### src/rtl/place_eval_if.sv
// Memory-side bus of place_eval: edge ROM reads (index -> endpoint IDs) and
// position RAM reads (node ID -> signed x/y), one-cycle read latency on both.
interface place_eval_if #(
    parameter int unsigned EDGE_AW = 9,
    parameter int unsigned POS_AW  = 7
) ();
    logic                      edge_re;
    logic [EDGE_AW-1:0]        edge_addr;
    logic [31:0]               edge_a;
    logic [31:0]               edge_b;
    logic                      pos_re;
    logic [POS_AW-1:0]         pos_addr;
    logic signed [31:0]        pos_x;
    logic signed [31:0]        pos_y;

    modport master (
        output edge_re, edge_addr, pos_re, pos_addr,
        input  edge_a, edge_b, pos_x, pos_y
    );

    modport slave (
        input  edge_re, edge_addr, pos_re, pos_addr,
        output edge_a, edge_b, pos_x, pos_y
    );
endinterface

### src/rtl/place_eval.sv
// Placement wirelength evaluator: walks N_EDGE edges, fetches both endpoint
// positions and accumulates Manhattan and 1-hop wirelength. Optional
// unplaced-node detection (err output) with PLACE_EVAL_UNPLACED_CHK_EN.
module place_eval #(
    parameter int unsigned N_EDGE  = 71,
    parameter int unsigned EDGE_AW = 9,
    parameter int unsigned POS_AW  = 7
) (
    input  logic               clk,
    input  logic               reset,
    input  logic               start,
    output logic               busy,
    output logic               done,
    place_eval_if.master       mem,
    output logic signed [31:0] sum,
    output logic signed [31:0] sum_1hop,
    output logic        [31:0] cycles
`ifdef PLACE_EVAL_UNPLACED_CHK_EN
    ,
    output logic               err
`endif
);

    localparam int unsigned DW = 32;

    typedef enum logic [3:0] {
        IDLE, REQ_E, WAIT_E, REQ_A, WAIT_A, REQ_B, WAIT_B, ACC, FIN
    } state_t;

    state_t              state, state_nxt;
    logic [EDGE_AW-1:0]  idx, idx_nxt;
    logic [POS_AW-1:0]   node_b, node_b_nxt;
    logic [DW-1:0]       ax, ay, bx, by;
    logic [DW-1:0]       ax_nxt, ay_nxt, bx_nxt, by_nxt;
    logic                edge_re, edge_re_nxt;
    logic [EDGE_AW-1:0]  edge_addr, edge_addr_nxt;
    logic                pos_re, pos_re_nxt;
    logic [POS_AW-1:0]   pos_addr, pos_addr_nxt;
    logic                busy_nxt, done_nxt;
    logic [DW-1:0]       sum_nxt, sum_1hop_nxt, cycles_nxt;
`ifdef PLACE_EVAL_UNPLACED_CHK_EN
    logic                err_nxt;
    logic                unplaced_c;
`endif

    // Edge cost terms from the latched endpoint coordinates
    logic [DW-1:0] diff_x_c, diff_y_c, dx_c, dy_c, step_c, step_1hop_c;
    logic          last_c;

    assign diff_x_c    = ax - bx;
    assign diff_y_c    = ay - by;
    assign dx_c        = diff_x_c[DW-1] ? (DW'(0) - diff_x_c) : diff_x_c;
    assign dy_c        = diff_y_c[DW-1] ? (DW'(0) - diff_y_c) : diff_y_c;
    assign step_c      = dx_c + dy_c - DW'(1);
    assign step_1hop_c = (dx_c >> 1) + DW'(dx_c[0]) + (dy_c >> 1) + DW'(dy_c[0]) - DW'(1);
    assign last_c      = ((DW'(idx) + DW'(1)) == N_EDGE);
`ifdef PLACE_EVAL_UNPLACED_CHK_EN
    assign unplaced_c  = (ax == '1) || (ay == '1) || (bx == '1) || (by == '1);
`endif

    // Node ID bits above the position-memory address range are not used
    logic unused_id_bits;
    assign unused_id_bits = ^{mem.edge_a[DW-1:POS_AW], mem.edge_b[DW-1:POS_AW]};

    assign mem.edge_re   = edge_re;
    assign mem.edge_addr = edge_addr;
    assign mem.pos_re    = pos_re;
    assign mem.pos_addr  = pos_addr;

    // Next-state and next-output logic
    always_comb begin
        state_nxt     = state;
        idx_nxt       = idx;
        node_b_nxt    = node_b;
        ax_nxt        = ax;
        ay_nxt        = ay;
        bx_nxt        = bx;
        by_nxt        = by;
        edge_re_nxt   = 1'b0;
        edge_addr_nxt = edge_addr;
        pos_re_nxt    = 1'b0;
        pos_addr_nxt  = pos_addr;
        busy_nxt      = busy;
        done_nxt      = 1'b0;
        sum_nxt       = sum;
        sum_1hop_nxt  = sum_1hop;
        cycles_nxt    = (busy && (cycles != '1)) ? cycles + DW'(1) : cycles;
`ifdef PLACE_EVAL_UNPLACED_CHK_EN
        err_nxt       = err;
`endif
        unique case (state)
            IDLE: begin
                if (start) begin
                    sum_nxt      = '0;
                    sum_1hop_nxt = '0;
                    // The accepting cycle itself is the first counted cycle
                    cycles_nxt   = DW'(1);
                    idx_nxt      = '0;
                    busy_nxt     = 1'b1;
`ifdef PLACE_EVAL_UNPLACED_CHK_EN
                    err_nxt      = 1'b0;
`endif
                    if (N_EDGE == 0) begin
                        state_nxt = FIN;
                        done_nxt  = 1'b1;
                    end else begin
                        state_nxt     = REQ_E;
                        edge_re_nxt   = 1'b1;
                        edge_addr_nxt = '0;
                    end
                end
            end
            REQ_E: state_nxt = WAIT_E;
            WAIT_E: begin
                node_b_nxt   = mem.edge_b[POS_AW-1:0];
                state_nxt    = REQ_A;
                pos_re_nxt   = 1'b1;
                pos_addr_nxt = mem.edge_a[POS_AW-1:0];
            end
            REQ_A: state_nxt = WAIT_A;
            WAIT_A: begin
                ax_nxt       = mem.pos_x;
                ay_nxt       = mem.pos_y;
                state_nxt    = REQ_B;
                pos_re_nxt   = 1'b1;
                pos_addr_nxt = node_b;
            end
            REQ_B: state_nxt = WAIT_B;
            WAIT_B: begin
                bx_nxt    = mem.pos_x;
                by_nxt    = mem.pos_y;
                state_nxt = ACC;
            end
            ACC: begin
`ifdef PLACE_EVAL_UNPLACED_CHK_EN
                if (unplaced_c) begin
                    err_nxt = 1'b1;
                end else begin
                    sum_nxt      = sum + step_c;
                    sum_1hop_nxt = sum_1hop + step_1hop_c;
                end
`else
                sum_nxt      = sum + step_c;
                sum_1hop_nxt = sum_1hop + step_1hop_c;
`endif
                idx_nxt = idx + EDGE_AW'(1);
                if (last_c) begin
                    state_nxt = FIN;
                    done_nxt  = 1'b1;
                end else begin
                    state_nxt     = REQ_E;
                    edge_re_nxt   = 1'b1;
                    edge_addr_nxt = idx + EDGE_AW'(1);
                end
            end
            FIN: begin
                state_nxt = IDLE;
                busy_nxt  = 1'b0;
            end
            default: state_nxt = IDLE;
        endcase
    end

    // State and registered outputs
    always_ff @(posedge clk or negedge reset) begin
        if (!reset) begin
            state     <= IDLE;
            idx       <= '0;
            node_b    <= '0;
            ax        <= '0;
            ay        <= '0;
            bx        <= '0;
            by        <= '0;
            edge_re   <= 1'b0;
            edge_addr <= '0;
            pos_re    <= 1'b0;
            pos_addr  <= '0;
            busy      <= 1'b0;
            done      <= 1'b0;
            sum       <= '0;
            sum_1hop  <= '0;
            cycles    <= '0;
`ifdef PLACE_EVAL_UNPLACED_CHK_EN
            err       <= 1'b0;
`endif
        end else begin
            state     <= state_nxt;
            idx       <= idx_nxt;
            node_b    <= node_b_nxt;
            ax        <= ax_nxt;
            ay        <= ay_nxt;
            bx        <= bx_nxt;
            by        <= by_nxt;
            edge_re   <= edge_re_nxt;
            edge_addr <= edge_addr_nxt;
            pos_re    <= pos_re_nxt;
            pos_addr  <= pos_addr_nxt;
            busy      <= busy_nxt;
            done      <= done_nxt;
            sum       <= sum_nxt;
            sum_1hop  <= sum_1hop_nxt;
            cycles    <= cycles_nxt;
`ifdef PLACE_EVAL_UNPLACED_CHK_EN
            err       <= err_nxt;
`endif
        end
    end

endmodule

### src/flat_wrapper.sv
// flat-port wrapper written by rule: the top's interface ports become plain ports
module place_eval_flat 
#(
    parameter int unsigned N_EDGE  = 71,
    parameter int unsigned EDGE_AW = 9,
    parameter int unsigned POS_AW  = 7
)
  (clk, reset, start, busy, done, sum, sum_1hop, cycles, mem_edge_re, mem_edge_addr, mem_pos_re, mem_pos_addr, mem_edge_a, mem_edge_b, mem_pos_x, mem_pos_y);
  place_eval_if #(.EDGE_AW(EDGE_AW), .POS_AW(POS_AW)) mem_i ();
  input  logic clk;
  input  logic reset;
  input  logic start;
  output logic busy;
  output logic done;
  output logic signed [31:0] sum;
  output logic signed [31:0] sum_1hop;
  output logic        [31:0] cycles;
  output wire logic [$bits(mem_i.edge_re)-1:0] mem_edge_re;
  output wire logic [$bits(mem_i.edge_addr)-1:0] mem_edge_addr;
  output wire logic [$bits(mem_i.pos_re)-1:0] mem_pos_re;
  output wire logic [$bits(mem_i.pos_addr)-1:0] mem_pos_addr;
  input wire logic [$bits(mem_i.edge_a)-1:0] mem_edge_a;
  input wire logic [$bits(mem_i.edge_b)-1:0] mem_edge_b;
  input wire logic [$bits(mem_i.pos_x)-1:0] mem_pos_x;
  input wire logic [$bits(mem_i.pos_y)-1:0] mem_pos_y;
  assign mem_edge_re = mem_i.edge_re;
  assign mem_edge_addr = mem_i.edge_addr;
  assign mem_pos_re = mem_i.pos_re;
  assign mem_pos_addr = mem_i.pos_addr;
  assign mem_i.edge_a = mem_edge_a;
  assign mem_i.edge_b = mem_edge_b;
  assign mem_i.pos_x = mem_pos_x;
  assign mem_i.pos_y = mem_pos_y;
  place_eval #(.N_EDGE(N_EDGE), .EDGE_AW(EDGE_AW), .POS_AW(POS_AW)) u_core (.clk(clk), .reset(reset), .start(start), .busy(busy), .done(done), .mem(mem_i), .sum(sum), .sum_1hop(sum_1hop), .cycles(cycles));
endmodule
### config.mk
export PLATFORM = ihp-sg13g2
export DESIGN_NAME = place_eval_flat
export DESIGN_NICKNAME = d
export VERILOG_FILES = /design/src/rtl/place_eval_if.sv /design/src/rtl/place_eval.sv /design/src/flat_wrapper.sv
export SDC_FILE = /design/constraint.sdc
export NUM_CORES = 1
export LEC_CHECK = 0
export BUFFER_PORTS_ARGS = -buffer_cell sg13g2_buf_2
export CAP_MARGIN = 5
export CORE_MARGIN = 25
export CORE_UTILIZATION = 35
export CTS_CLUSTER_DIAMETER = 120
export DETAILED_ROUTE_END_ITERATION = 12
export PLACE_DENSITY_LB_ADDON = 0.1
export SYNTH_ARGS = -nofsm -noshare
export SYNTH_HDL_FRONTEND = slang
export SYNTH_SLANG_ARGS = --single-unit
### constraint.sdc
create_clock -name clk -period 7.8 [get_ports clk]
set_clock_uncertainty 0.05 [all_clocks]
set_input_delay 1.56 -clock clk [delete_from_list [all_inputs] [get_ports clk]]
set_output_delay 1.56 -clock clk [all_outputs]
set_load 0.01 [all_outputs]
==> Word level (Yosys, flattened, before mapping) <==
Cells that the tools add are included.
{ "totals": {"inputBits": 131, "output_inout_bits": 116, "latchBits": 0, "wordCells": 76, "mem_bits_ro": 0, "regBits": 264, "ramBits": 0, "mem_count": 0} }
{ "op_classes": {"magnitude_cmp": 0, "mul": 0, "shifts": 0, "eq_ne": 12, "addsub": 15, "muxes": 24, "div_mod_pow": 0, "bitwise": 0, "n_reduce_logical": 9} }
{ "ops": {"columns": ["op", "count"], "rows": [
  ["$mux 32", 6],
  ["$pmux 32 s2", 2],
  ["$add 32x32->32", 3],
  ["$sub 1x32->32 const A", 2],
  ["$sub 32x1->32 const B", 2],
  ["$sub 32x32->32", 2],
  ["$pmux 9 s2", 2],
  ["$add 31x1->32", 1],
  ["$add 32x1->32", 1],
  ["$add 32x1->32 const B", 1],
  ["$add 32x31->32", 1],
  ["$eq 32x7->1 const B", 1],
  ["$ne 32x32->1 const B", 1],
  ["$pmux 4 s8", 1],
  ["$mux 9", 2],
  ["$eq 4x3->1 const B", 4],
  ["$pmux 7 s2", 1],
  ["$add 9x1->10 const B", 1],
  ["$add 9x1->9 const B", 1],
  ["$eq 4x2->1 const B", 2],
  ["$mux 4", 2],
  ["$mux 1", 6],
  ["$reduce_bool 2->1", 3],
  ["$eq 4x1->1 const B", 1],
  ["8 further kinds", 11]
]} }

==> Longest topological paths before layout <==
Gate-level depths: netlist of the first run.
{ "depth": {"word_depth": 9, "ltp_mapped": 51, "mapped_depth_nobuf": 34} }

==> Least setup slack after synthesis of the first run <==
Ideal clock, no wire load.
{ "synth_path": {"path_type": "register to register", "from": "register u_core.by[3]", "to": "register u_core.sum[31]", "required_ns": 7.623, "arrival_ns": 5.324, "period_less_slack_ns": 5.502, "path_buffers": 15, "path_stages_with_launch": 49, "setup_time_ns": 0.127, "setup_slack_ns": 2.298, "path_cell_list": "dfrbpq_1 > buf_8 > nor2b_2 > o21ai_1 > a221oi_1 > buf_4 > or4_1 > buf_8 > nand3_1 > buf_4 > a221oi_1 > buf_2 > xnor2_1 > buf_8 > mux2_2 > o21ai_1 > buf_4 > and3_1 > (+13 left out) > nor4_2 > a221oi_1 > buf_4 > nor3_1 > nor3_1 > a22oi_1 > buf_2 > o21ai_1 > buf_4 > nand2_1 > a221oi_1 > buf_4 > nor3_1 > nor3_2 > nand4_1 > xnor2_1 > or3_1 > o21ai_1"} }
{ "synth_via": {"elab_chain_len": 7} }
{ "synth_lines": {"columns": ["element", "line_no", "rtl"], "rows": [
  ["start, declared", "place_eval.sv:33", "logic [DW-1:0] ax, ay, bx, by;"],
  ["start signal, assigned", "place_eval.sv:193", "by <= by_nxt;"],
  ["$sub 32x32->32 (*)", "place_eval.sv:51", "assign diff_y_c = ay - by;"],
  ["$sub 1x32->32", "place_eval.sv:53", "assign dy_c = diff_y_c[DW-1] ? (DW'(0) - diff_y_c) : diff_y_c;"],
  ["$mux 32 (*)", "place_eval.sv:53", null],
  ["$add 32x32->32 (*)", "place_eval.sv:54", "assign step_c = dx_c + dy_c - DW'(1);"],
  ["$sub 32x1->32 (*)", "place_eval.sv:54", null],
  ["$add 32x32->32 (*)", "place_eval.sv:143", "sum_nxt = sum + step_c;"],
  ["$pmux 32 s2 (*)", "place_eval.sv:91", "unique case (state)"],
  ["end signal, assigned", "place_eval.sv:200", "sum <= sum_nxt;"],
  ["end, declared", "place_eval.sv:15", "output logic signed [31:0] sum,"]
]} }
Every way passes the cells marked *; elsewhere a longest branch is shown, timed or not.
A chain may end at the register's enable or synchronous reset.

==> Worst setup path in the final report of the first run <==
{ "layout_path": {"from": "register u_core.by[25]", "to": "register u_core.sum[31]"} }
Same word-level chain as after synthesis.

==> flow_metrics.env, run 1 <==
export IMPL_r2r_start="u_core.by[25]"
export IMPL_seq_area_frac_synth=0.2780
export IMPL_drv_slew=0
export IMPL_finalHoldViolCount=0
export IMPL_finalCriticalPeriod_ps=7026
export IMPL_synth_flop_cell="dfrbpq_1"
export IMPL_core_um2=132000
export IMPL_tns_ps=0
export IMPL_gp_congestion=0.4994
export IMPL_multi_input_area_um2=28450
export IMPL_io_buffer_count=196
export IMPL_cts_sinks=264
export IMPL_worstSkewPairLatency_ps=290
export IMPL_drt_vias_per_instance=6.523
export IMPL_drtAntennaViolNets=0
export IMPL_seq_area_um2=12930
export IMPL_dieArea_um2=171900
export IMPL_ys_top_cells_by_count="o21ai_1 (347), nor2_1 (296), nand2_1 (293), xnor2_1 (271), buf_1 (265)"
export IMPL_fin_nets=3709
export IMPL_ys_ff_latch=264
export IMPL_hold_buffers=0
export IMPL_place_area_um2=45550
export IMPL_crit_fanout=8
export IMPL_vdd_drop_max_v=0.006266
export IMPL_start_util=0.3523
export IMPL_drv_fanout=0
export IMPL_grt_util_all_layers=0.07972
export IMPL_cp_required_ps=7910
export IMPL_start_kind="register"
export IMPL_syn_to_final_growth_pct=3.062
export IMPL_status="finished, final reports clean"
export IMPL_reg2reg_slack_ps=770
export IMPL_drive_gt1_frac=0.08275
export IMPL_hp_start="u_core.mem.edge_addr[7]"
export IMPL_cts_made_buffers=45
export IMPL_cp_end_kind="register"
export IMPL_startpoint="u_core.by[25]"
export IMPL_synth_nets=3715
export IMPL_finalSetupViolCount=0
export IMPL_worst_path_largest_cell_delay_ps=360
export IMPL_grt_max_degree=9
export IMPL_yosysMostFrequentCell="o21ai_1"
export IMPL_drv_cap=0
export IMPL_synthesis_area_um2=46520
export IMPL_fmax_ghz=0.1423
export IMPL_power_mw=8.638
export IMPL_cts_resized=0
export IMPL_leakagePower_nw=5465
export IMPL_crit_end="u_core.sum[31]"
export IMPL_hpwl_um=89910
export IMPL_drt_wl_total_um=107700
export IMPL_final_fill_count=8722
export IMPL_syn_inst=3584
export IMPL_metal2_length_um=53250
export IMPL_grt_pass1_vias=23400
export IMPL_overflow=0
export IMPL_worstPathArrival_ps=7130
export IMPL_fin_area_um2=47940
export IMPL_rows=96
export IMPL_fp_dieH_um=414.6
export IMPL_yosysTopAreaCell="dfrbpq_1"
export IMPL_routedWlPerCell_um=30.01
export IMPL_synth_cell_types=42
export IMPL_p_per_area_nw_per_um2=180.2
export IMPL_antenna_found_initial=0
export IMPL_worstSetupPathType="reg -> reg"
export IMPL_rsz0062_at_grt="false"
export IMPL_ys_warn_count=1
export IMPL_hold_path_class="reg -> reg"
export IMPL_pin_count=247
export IMPL_wl_metal4_um=2255
export IMPL_worst_slew_pin_slew_ps=568.4
export IMPL_tritoncts="done"
export IMPL_crit_path_top_delay_cell="a221oi_1"
export IMPL_reg2regPathDepth=38
export IMPL_diodes=0
export IMPL_clk_pin_slew_worst_paths_ps=20
export IMPL_min_period_over_period=0.9007
export IMPL_dr_pass1_iters=5
export IMPL_netlist_top_cells_area="dfrbpq_1 (28%), xnor2_1 (8.5%), o21ai_1 (6.8%), mux2_1 (5.2%), nor2_1 (4.6%)"
export IMPL_wl_metal3_um=52180
export IMPL_synth_area_per_cell_um2=12.98
export IMPL_drt_iter0_drc=1474
export IMPL_grt_pass1_wl_um=162500
export IMPL_taps=0
export IMPL_max_slew_margin=0.7733
export IMPL_drc_errors=0
export IMPL_rr_endpoint="u_core.sum[31]"
export IMPL_synth_top_area_share=0.2780
export IMPL_crit_path_frequent_cell="a221oi_1"
export IMPL_num_vias=23410
export IMPL_root_buffer="buf_16"
export IMPL_htreeDepth=3
export IMPL_fp_dieW_um=414.6
export IMPL_clockBufferDepth=3
layer usage:
metal	up-vias	global-route usage	part of all wire
Metal1	12260	-	-
Metal2	10660	0.1799	0.49
Metal3	482	0.1416	0.48
Metal4	10	0.0003897	0.021
Metal5	-	0	0.00026
layout make-up:
class,instances,area share
clock buffers,53,0.04878
clock inverters,5,0.0007190
inverters,180,0.02047
multi-input cells,2696,0.5934
flip-flops and latches,264,0.2698
repair buffers,391,0.06687
sequential cells by signal (all words and copies together) (netlist names):
| signal | count |
|---|---|
| u_core.ax | 32 |
| u_core.ay | 32 |
| u_core.bx | 32 |
| u_core.by | 32 |
| u_core.cycles | 32 |
| u_core.sum | 32 |
| u_core.sum_1hop | 32 |
| u_core.idx | 9 |
| u_core.mem.edge_addr | 9 |
| u_core.mem.pos_addr | 7 |
| u_core.node_b | 7 |
| u_core.state | 4 |
| u_core.busy | 1 |
| u_core.done | 1 |
| u_core.mem.edge_re | 1 |
| u_core.mem.pos_re | 1 |
stage by stage:
step	instances	utilization	hold slack, ps	setup WS, ps
floorplan	3584	-	231.1	2298
global placement	3528	0.3450	223.3	785.2
detailed placement	3528	0.3450	226.1	678.9
CTS	3586	0.3629	233.7	660.8
global route	3589	0.3631	241.7	46.69
finish	3589	0.3631	231.6	774.3
logic make-up after synthesis:
group	count (synthesis)	synth area share
AND/OR/NAND/NOR	1379	0.2654
flip-flops	264	0.2780
AO/OA/AOI/OAI	810	0.1774
buffers and inverters	624	0.1104
XOR/XNOR	372	0.1161
multiplexers	135	0.05270
how the worst min path moves through the flow:
stage | end | slack [ps] | cells past startpoint
3_5_place_dp | u_core.mem.edge_addr[8] | 230 | 2
4_1_cts | u_core.mem.edge_addr[4] | 230 | 2
2_1_floorplan | u_core.mem.pos_addr[0] | 230 | 2
6_report | u_core.mem.edge_addr[7] | 230 | 2
5_1_grt | u_core.mem.edge_addr[7] | 240 | 2
3_3_place_gp | u_core.mem.edge_addr[3] | 220 | 2
where the power goes:
| group | internal (mW) | total, mW | switching, mW |
|---|---|---|---|
| registers | 2.04 | 2.23 | 0.192 |
| logic | 2.02 | 4.97 | 2.95 |
| clock network | 0.962 | 1.44 | 0.472 |
| total | 5.02 | 8.64 | 3.61 |
critical path, delay by kind of cell, from the launching register on:
family	cells	cell delay, ps
flip-flops	1	200
AND/OR/NAND/NOR	12	1990
XOR/XNOR	2	340
AO/OA/AOI/OAI	19	3640
buffers and inverters	5	650
cells in the final DEF, fill, tap and decap left out, types with 95 or more instances in the layout:
cell	count
a21oi_1	215
and2_1	95
buf_1	191
buf_2	199
dfrbpq_1	264
inv_1	182
mux2_1	134
nand2_1	293
nand2b_1	103
nand3_1	128
nor2_1	296
nor3_1	96
o21ai_1	347
xnor2_1	271
xor2_1	101
timing repair:
action,in CTS,in global routing
hold endpoints to repair,0,0
endpoints found under the setup margin,0,3
setup buffers,0,3
Note: power is estimated with default switching activity, not from simulation.
==> inputs of run 2 (changes only) <==
--- a/config.mk
+++ b/config.mk
@@ -10,3 +10,3 @@
 export CORE_MARGIN = 25
-export CORE_UTILIZATION = 35
+export CORE_UTILIZATION = 45
 export CTS_CLUSTER_DIAMETER = 120
@@ -14,2 +14,3 @@
 export PLACE_DENSITY_LB_ADDON = 0.1
+export SETUP_SLACK_MARGIN = 0.05
 export SYNTH_ARGS = -nofsm -noshare
--- a/constraint.sdc
+++ b/constraint.sdc
@@ -4,2 +4,2 @@
 set_output_delay 1.56 -clock clk [all_outputs]
-set_load 0.01 [all_outputs]
+set_load 0.1 [all_outputs]
==> flow_metrics.env, run 2 (synthesis gave the netlist of run 1 again) <==
export IMPL_cts_sinks=264
export IMPL_mostFrequentLayoutCell="o21ai_1"
export IMPL_grt_pass1_vias=22950
export IMPL_p_clk_frac=0.157
export IMPL_start_kind="register"
export IMPL_drt_vias_per_instance=6.571
export IMPL_final_cell_mix="o21ai_1 (347), nor2_1 (296), nand2_1 (293)"
export IMPL_dp_slack_ps=548.6
export IMPL_cp_required_ps=7900
export IMPL_io_buffer_count=196
export IMPL_clockBufferDepth=3
export IMPL_min_period_over_period=0.9129
export IMPL_cts_made_buffers=45
export IMPL_finalSetupViolCount=0
export IMPL_core_um2=101800
export IMPL_cp_end_kind="register"
export IMPL_worst_path_largest_cell_delay_ps=360
export IMPL_htreeDepth=3
export IMPL_worstSetupPathType="reg -> reg"
export IMPL_status="finished, final reports clean"
export IMPL_hold_buffers=0
export IMPL_drc_errors=0
export IMPL_finalHoldViolCount=0
export IMPL_drive_gt1_frac=0.08301
export IMPL_drv_cap=0
export IMPL_grt_max_degree=9
export IMPL_max_slew_margin=0.6907
export IMPL_syn_to_final_growth_pct=3.077
export IMPL_clk_pin_slew_worst_paths_ps=20
export IMPL_root_buffer="buf_16"
export IMPL_tritoncts="done"
export IMPL_routedWlPerCell_um=28.39
export IMPL_drtAntennaViolNets=0
export IMPL_worst_slew_pin_slew_ps=775.7
export IMPL_hpwl_um=84090
export IMPL_antenna_found_initial=0
export IMPL_final_fill_count=6234
export IMPL_diodes=0
export IMPL_worstPathArrival_ps=7220
export IMPL_p_int_mw=5.023
export IMPL_start_util=0.4569
export IMPL_gp_congestion=0.5222
export IMPL_grt_pass1_wl_um=154800
export IMPL_drt_wl_total_um=101900
export IMPL_power_mw=9.183
export IMPL_overflow=0
export IMPL_drv_slew=0
export IMPL_finalCriticalPeriod_ps=7121
export IMPL_switchingPower_mw=4.156
export IMPL_fp_dieW_um=371.5
export IMPL_grt_util_all_layers=0.09383
export IMPL_drt_iter0_drc=1081
export IMPL_fin_ws_ps=679.1
export IMPL_rsz0062_at_grt="true"
export IMPL_leakagePower_nw=3606
export IMPL_fp_dieH_um=371.5
export IMPL_crit_path_top_delay_cell="nand4_1"
export IMPL_rows=84
export IMPL_vdd_drop_max_v=0.01345
export IMPL_share_seq_of_total_power=0.243
export IMPL_p_comb_frac=0.599
export IMPL_fmax_ghz=0.1404
export IMPL_crit_fanout=8
export IMPL_crit_path_frequent_cell="a221oi_1"
export IMPL_worstSkewPairLatency_ps=290
export IMPL_taps=0
export IMPL_switching_share=0.4526
export IMPL_num_vias=23590
export IMPL_drv_fanout=0
export IMPL_fin_nets=3711
export IMPL_p_per_area_nw_per_um2=191.5
export IMPL_dr_pass1_iters=5
export IMPL_dieArea_um2=138000
export IMPL_hold_path_class="reg -> reg"
export IMPL_pin_count=247
## run 2: cell types whose count changed in the layout (fill, tap and decap cells not counted), sizes merged
cell	before	now
buf	444	445
## run 2: power groups by stage
stage	combinational (mW)	clock [mW]	sequential, mW
after floorplan	4.22	0	2.67
after global placement	5.33	0	2.25
after detailed placement	5.45	0	2.25
after CTS	5.47	1.45	2.24
after global routing	6.06	1.51	2.27
final	5.51	1.44	2.24
## run 2: critical path: cells and delay by family, from the launching register on
kind,cells,cell delay (ps)
compound gates,19,3310
simple gates,12,2100
buf+inv,5,780
xor+xnor,3,540
flops,1,180
## run 2: stage by stage
step	TNS (ps)	std cells	area, um2	hold slack (ps)	util
5_1_grt	-26.92	3590	47950	244.9	0.4710
3_5_place_dp	0	3523	45500	224.7	0.4469
6_report	0	3590	47950	226.4	0.4710
3_3_place_gp	0	3523	45500	222.9	0.4469
4_1_cts	0	3580	47870	231.6	0.4702
2_1_floorplan	0	3584	46520	231.1	-
## run 2: what timing repair did
action                                  in CTS  in global routing
setup buffers                                0                 10
endpoints found under the setup margin       0                  3
resized for setup                            0                  0
## run 2: layout make-up
class / count / area (um2) / area share
Multi-Input combinational cell: 2696 / 28450 / 0.5933
Timing Repair Buffer: 393 / 3213 / 0.06701
Clock inverter: 5 / 36.29 / 0.0007568
Sequential cell: 264 / 12930 / 0.2697
Clock buffer: 52 / 2337 / 0.04874
Inverter: 180 / 981.6 / 0.02047
## run 2: routing by layer
metal	wire, um	GRT usage	part of all wire	up-vias
Metal5	75	0.0001976	0.00074	-
Metal4	2876	0.001652	0.028	6
Metal3	47780	0.1595	0.47	540
Metal2	51180	0.2195	0.50	10780
Metal1	-	-	-	12270
## run 2: path summary, 6_finish.rpt
check / slack (ps) / to / cells after the start / startpoint
max in group asynchronous: 4660 / u_core.ax[11] / 8 / reset
worst max-delay path: 680 / u_core.sum[31] / 39 / u_core.ay[8]
worst max register to register: 680 / u_core.sum[31] / 39 / u_core.ay[8]
worst min register to register: 230 / u_core.mem.edge_addr[3] / 2 / u_core.mem.edge_addr[3]
min in group asynchronous: 1410 / u_core.node_b[3] / 1 / reset
worst min-delay path: 230 / u_core.mem.edge_addr[3] / 2 / u_core.mem.edge_addr[3]
==> inputs of run 3 (changes only) <==
Settings changed: GPL_TIMING_DRIVEN set to 0.
==> flow_metrics.env, run 3 (synthesis gave the netlist of run 1 again) <==
export IMPL_fmax_ghz=0.1397
export IMPL_metal3_usage=0.1780
export IMPL_finalHoldViolCount=0
export IMPL_fp_dieW_um=371.5
export IMPL_drv_cap=0
export IMPL_share_seq_of_total_power=0.222
export IMPL_io_buffer_count=196
export IMPL_worst_slew_pin_slew_ps=529.0
export IMPL_grt_util_all_layers=0.1043
export IMPL_final_cell_mix="buf_1 (428), o21ai_1 (347), nor2_1 (296)"
export IMPL_drt_vias_per_instance=6.247
export IMPL_clk_pin_slew_worst_paths_ps=30
export IMPL_min_period_over_period=0.9176
export IMPL_p_comb_frac=0.629
export IMPL_overflow=0
export IMPL_diodes=0
export IMPL_finalCriticalPeriod_ps=7157
export IMPL_start_util=0.4569
export IMPL_worstSkewPairLatency_ps=290
export IMPL_max_slew_margin=0.7890
export IMPL_mostFrequentLayoutCell="buf_1"
export IMPL_fin_nets=4128
export IMPL_worstPathArrival_ps=7260
export IMPL_fp_dieH_um=371.5
export IMPL_crit_path_top_delay_cell="xnor2_1"
export IMPL_hpwl_um=92780
export IMPL_leakagePower_nw=3379
export IMPL_drv_slew=0
export IMPL_grt_pass1_vias=24490
export IMPL_cts_sinks=264
export IMPL_dr_pass1_iters=5
export IMPL_hold_buffers=0
export IMPL_final_fill_count=6173
export IMPL_hold_ws_ps=228.8
export IMPL_p_clk_frac=0.149
export IMPL_crit_fanout=8
export IMPL_drv_fanout=0
export IMPL_rows=84
export IMPL_taps=0
export IMPL_core_um2=101800
export IMPL_pin_count=247
export IMPL_start_kind="register"
export IMPL_tns_ps=0
export IMPL_drtAntennaViolNets=0
export IMPL_drt_iter0_drc=1186
export IMPL_root_buffer="buf_16"
export IMPL_drt_wl_total_um=113600
export IMPL_drive_gt1_frac=0.1195
export IMPL_status="finished, final reports clean"
export IMPL_antenna_found_initial=0
export IMPL_dieArea_um2=138000
export IMPL_worstSetupPathType="reg -> reg"
export IMPL_num_vias=25030
export IMPL_routedWlPerCell_um=28.36
export IMPL_tritoncts="done"
export IMPL_cp_top_family="buffers and inverters"
export IMPL_cp_required_ps=7910
export IMPL_use_metal2=0.2406
export IMPL_p_int_mw=5.371
export IMPL_gp_congestion=0.5111
export IMPL_worst_path_largest_cell_delay_ps=310
export IMPL_finalSetupViolCount=0
export IMPL_htreeDepth=3
export IMPL_switchingPower_mw=4.227
export IMPL_hold_path_class="reg -> reg"
export IMPL_p_per_area_nw_per_um2=185.0
export IMPL_grt_max_degree=9
export IMPL_crit_buf_inv=20
export IMPL_clockBufferDepth=3
export IMPL_drc_errors=0
export IMPL_rsz0062_at_grt="false"
export IMPL_cts_made_buffers=44
export IMPL_vdd_drop_max_v=0.007223
export IMPL_switching_share=0.4402
export IMPL_gr_max_usage_layer="Metal2"
export IMPL_grt_pass1_wl_um=168200
export IMPL_syn_to_final_growth_pct=11.59
export IMPL_cp_end_kind="register"
export IMPL_use_metal4=0.004558
run 3: cell types whose count changed in the layout (fill, tap and decap cells not counted), sizes merged:
cell | previous run | this run
buf | 445 | 862
run 3: metrics by stage:
step           worst slack [ps]    util  total power [mW]  std cells  area, um2
2_1_floorplan              2297       -             6.898       3584      46520
3_3_place_gp               1017  0.4744             7.997       3780      48300
3_5_place_dp              193.9  0.4849             8.072       3928      49370
4_1_cts                   182.3  0.5078             9.518       3984      51690
5_1_grt                   52.66  0.5099             10.23       4007      51910
6_report                  642.7  0.5099             9.601       4007      51910
run 3: metal layers:
layer,vias up,routed length (um)
Metal4,2,3802
Metal5,-,4
Metal2,11450,56970
Metal1,13120,-
Metal3,459,52860
run 3: cell type report:
cell class,count,area (um2),share of cell area
multi-input cells,2696,28460,0.5482
flip-flops and latches,264,12930,0.2491
plain buffers,444,4155,0.08004
repair buffers,367,3063,0.05900
clock buffers,51,2292,0.04414
inverters,180,981.6,0.01891
clock inverters,5,30.84,0.0005942
run 3: power groups by stage:
stage          Clock, mW  Combinational, mW  Sequential [mW]
2_1_floorplan          0               4.22             2.67
3_3_place_gp           0               5.84             2.16
3_5_place_dp           0               5.93             2.14
6_report            1.43               6.04             2.13
5_1_grt             1.49               6.60             2.15
4_1_cts             1.43               5.95             2.13
run 3: repair_timing:
action / in CTS / in global routing
setup endpoints to repair: 0 / 4
setup buffers: 0 / 23
resized for setup: 0 / 5
run 3: worst paths after layout:
kind                       slack (ps)  depth (start not counted)                     from                 endpoint
hold reg to reg                   230                          2  u_core.mem.edge_addr[3]  u_core.mem.edge_addr[3]
min in group asynchronous        1840                          3                    reset            u_core.bx[17]
max in group asynchronous        4820                          6                    reset  u_core.mem.edge_addr[4]
setup / recovery                  640                         52             u_core.by[0]           u_core.sum[31]
hold / removal                    230                          2  u_core.mem.edge_addr[3]  u_core.mem.edge_addr[3]
setup reg to reg                  640                         52             u_core.by[0]           u_core.sum[31]
run 3: worst min-delay path, delay by kind of cell (launching register included):
kind	cells	cell delay [ps]
simple gates	1	40
flops	1	170
compound gates	1	40
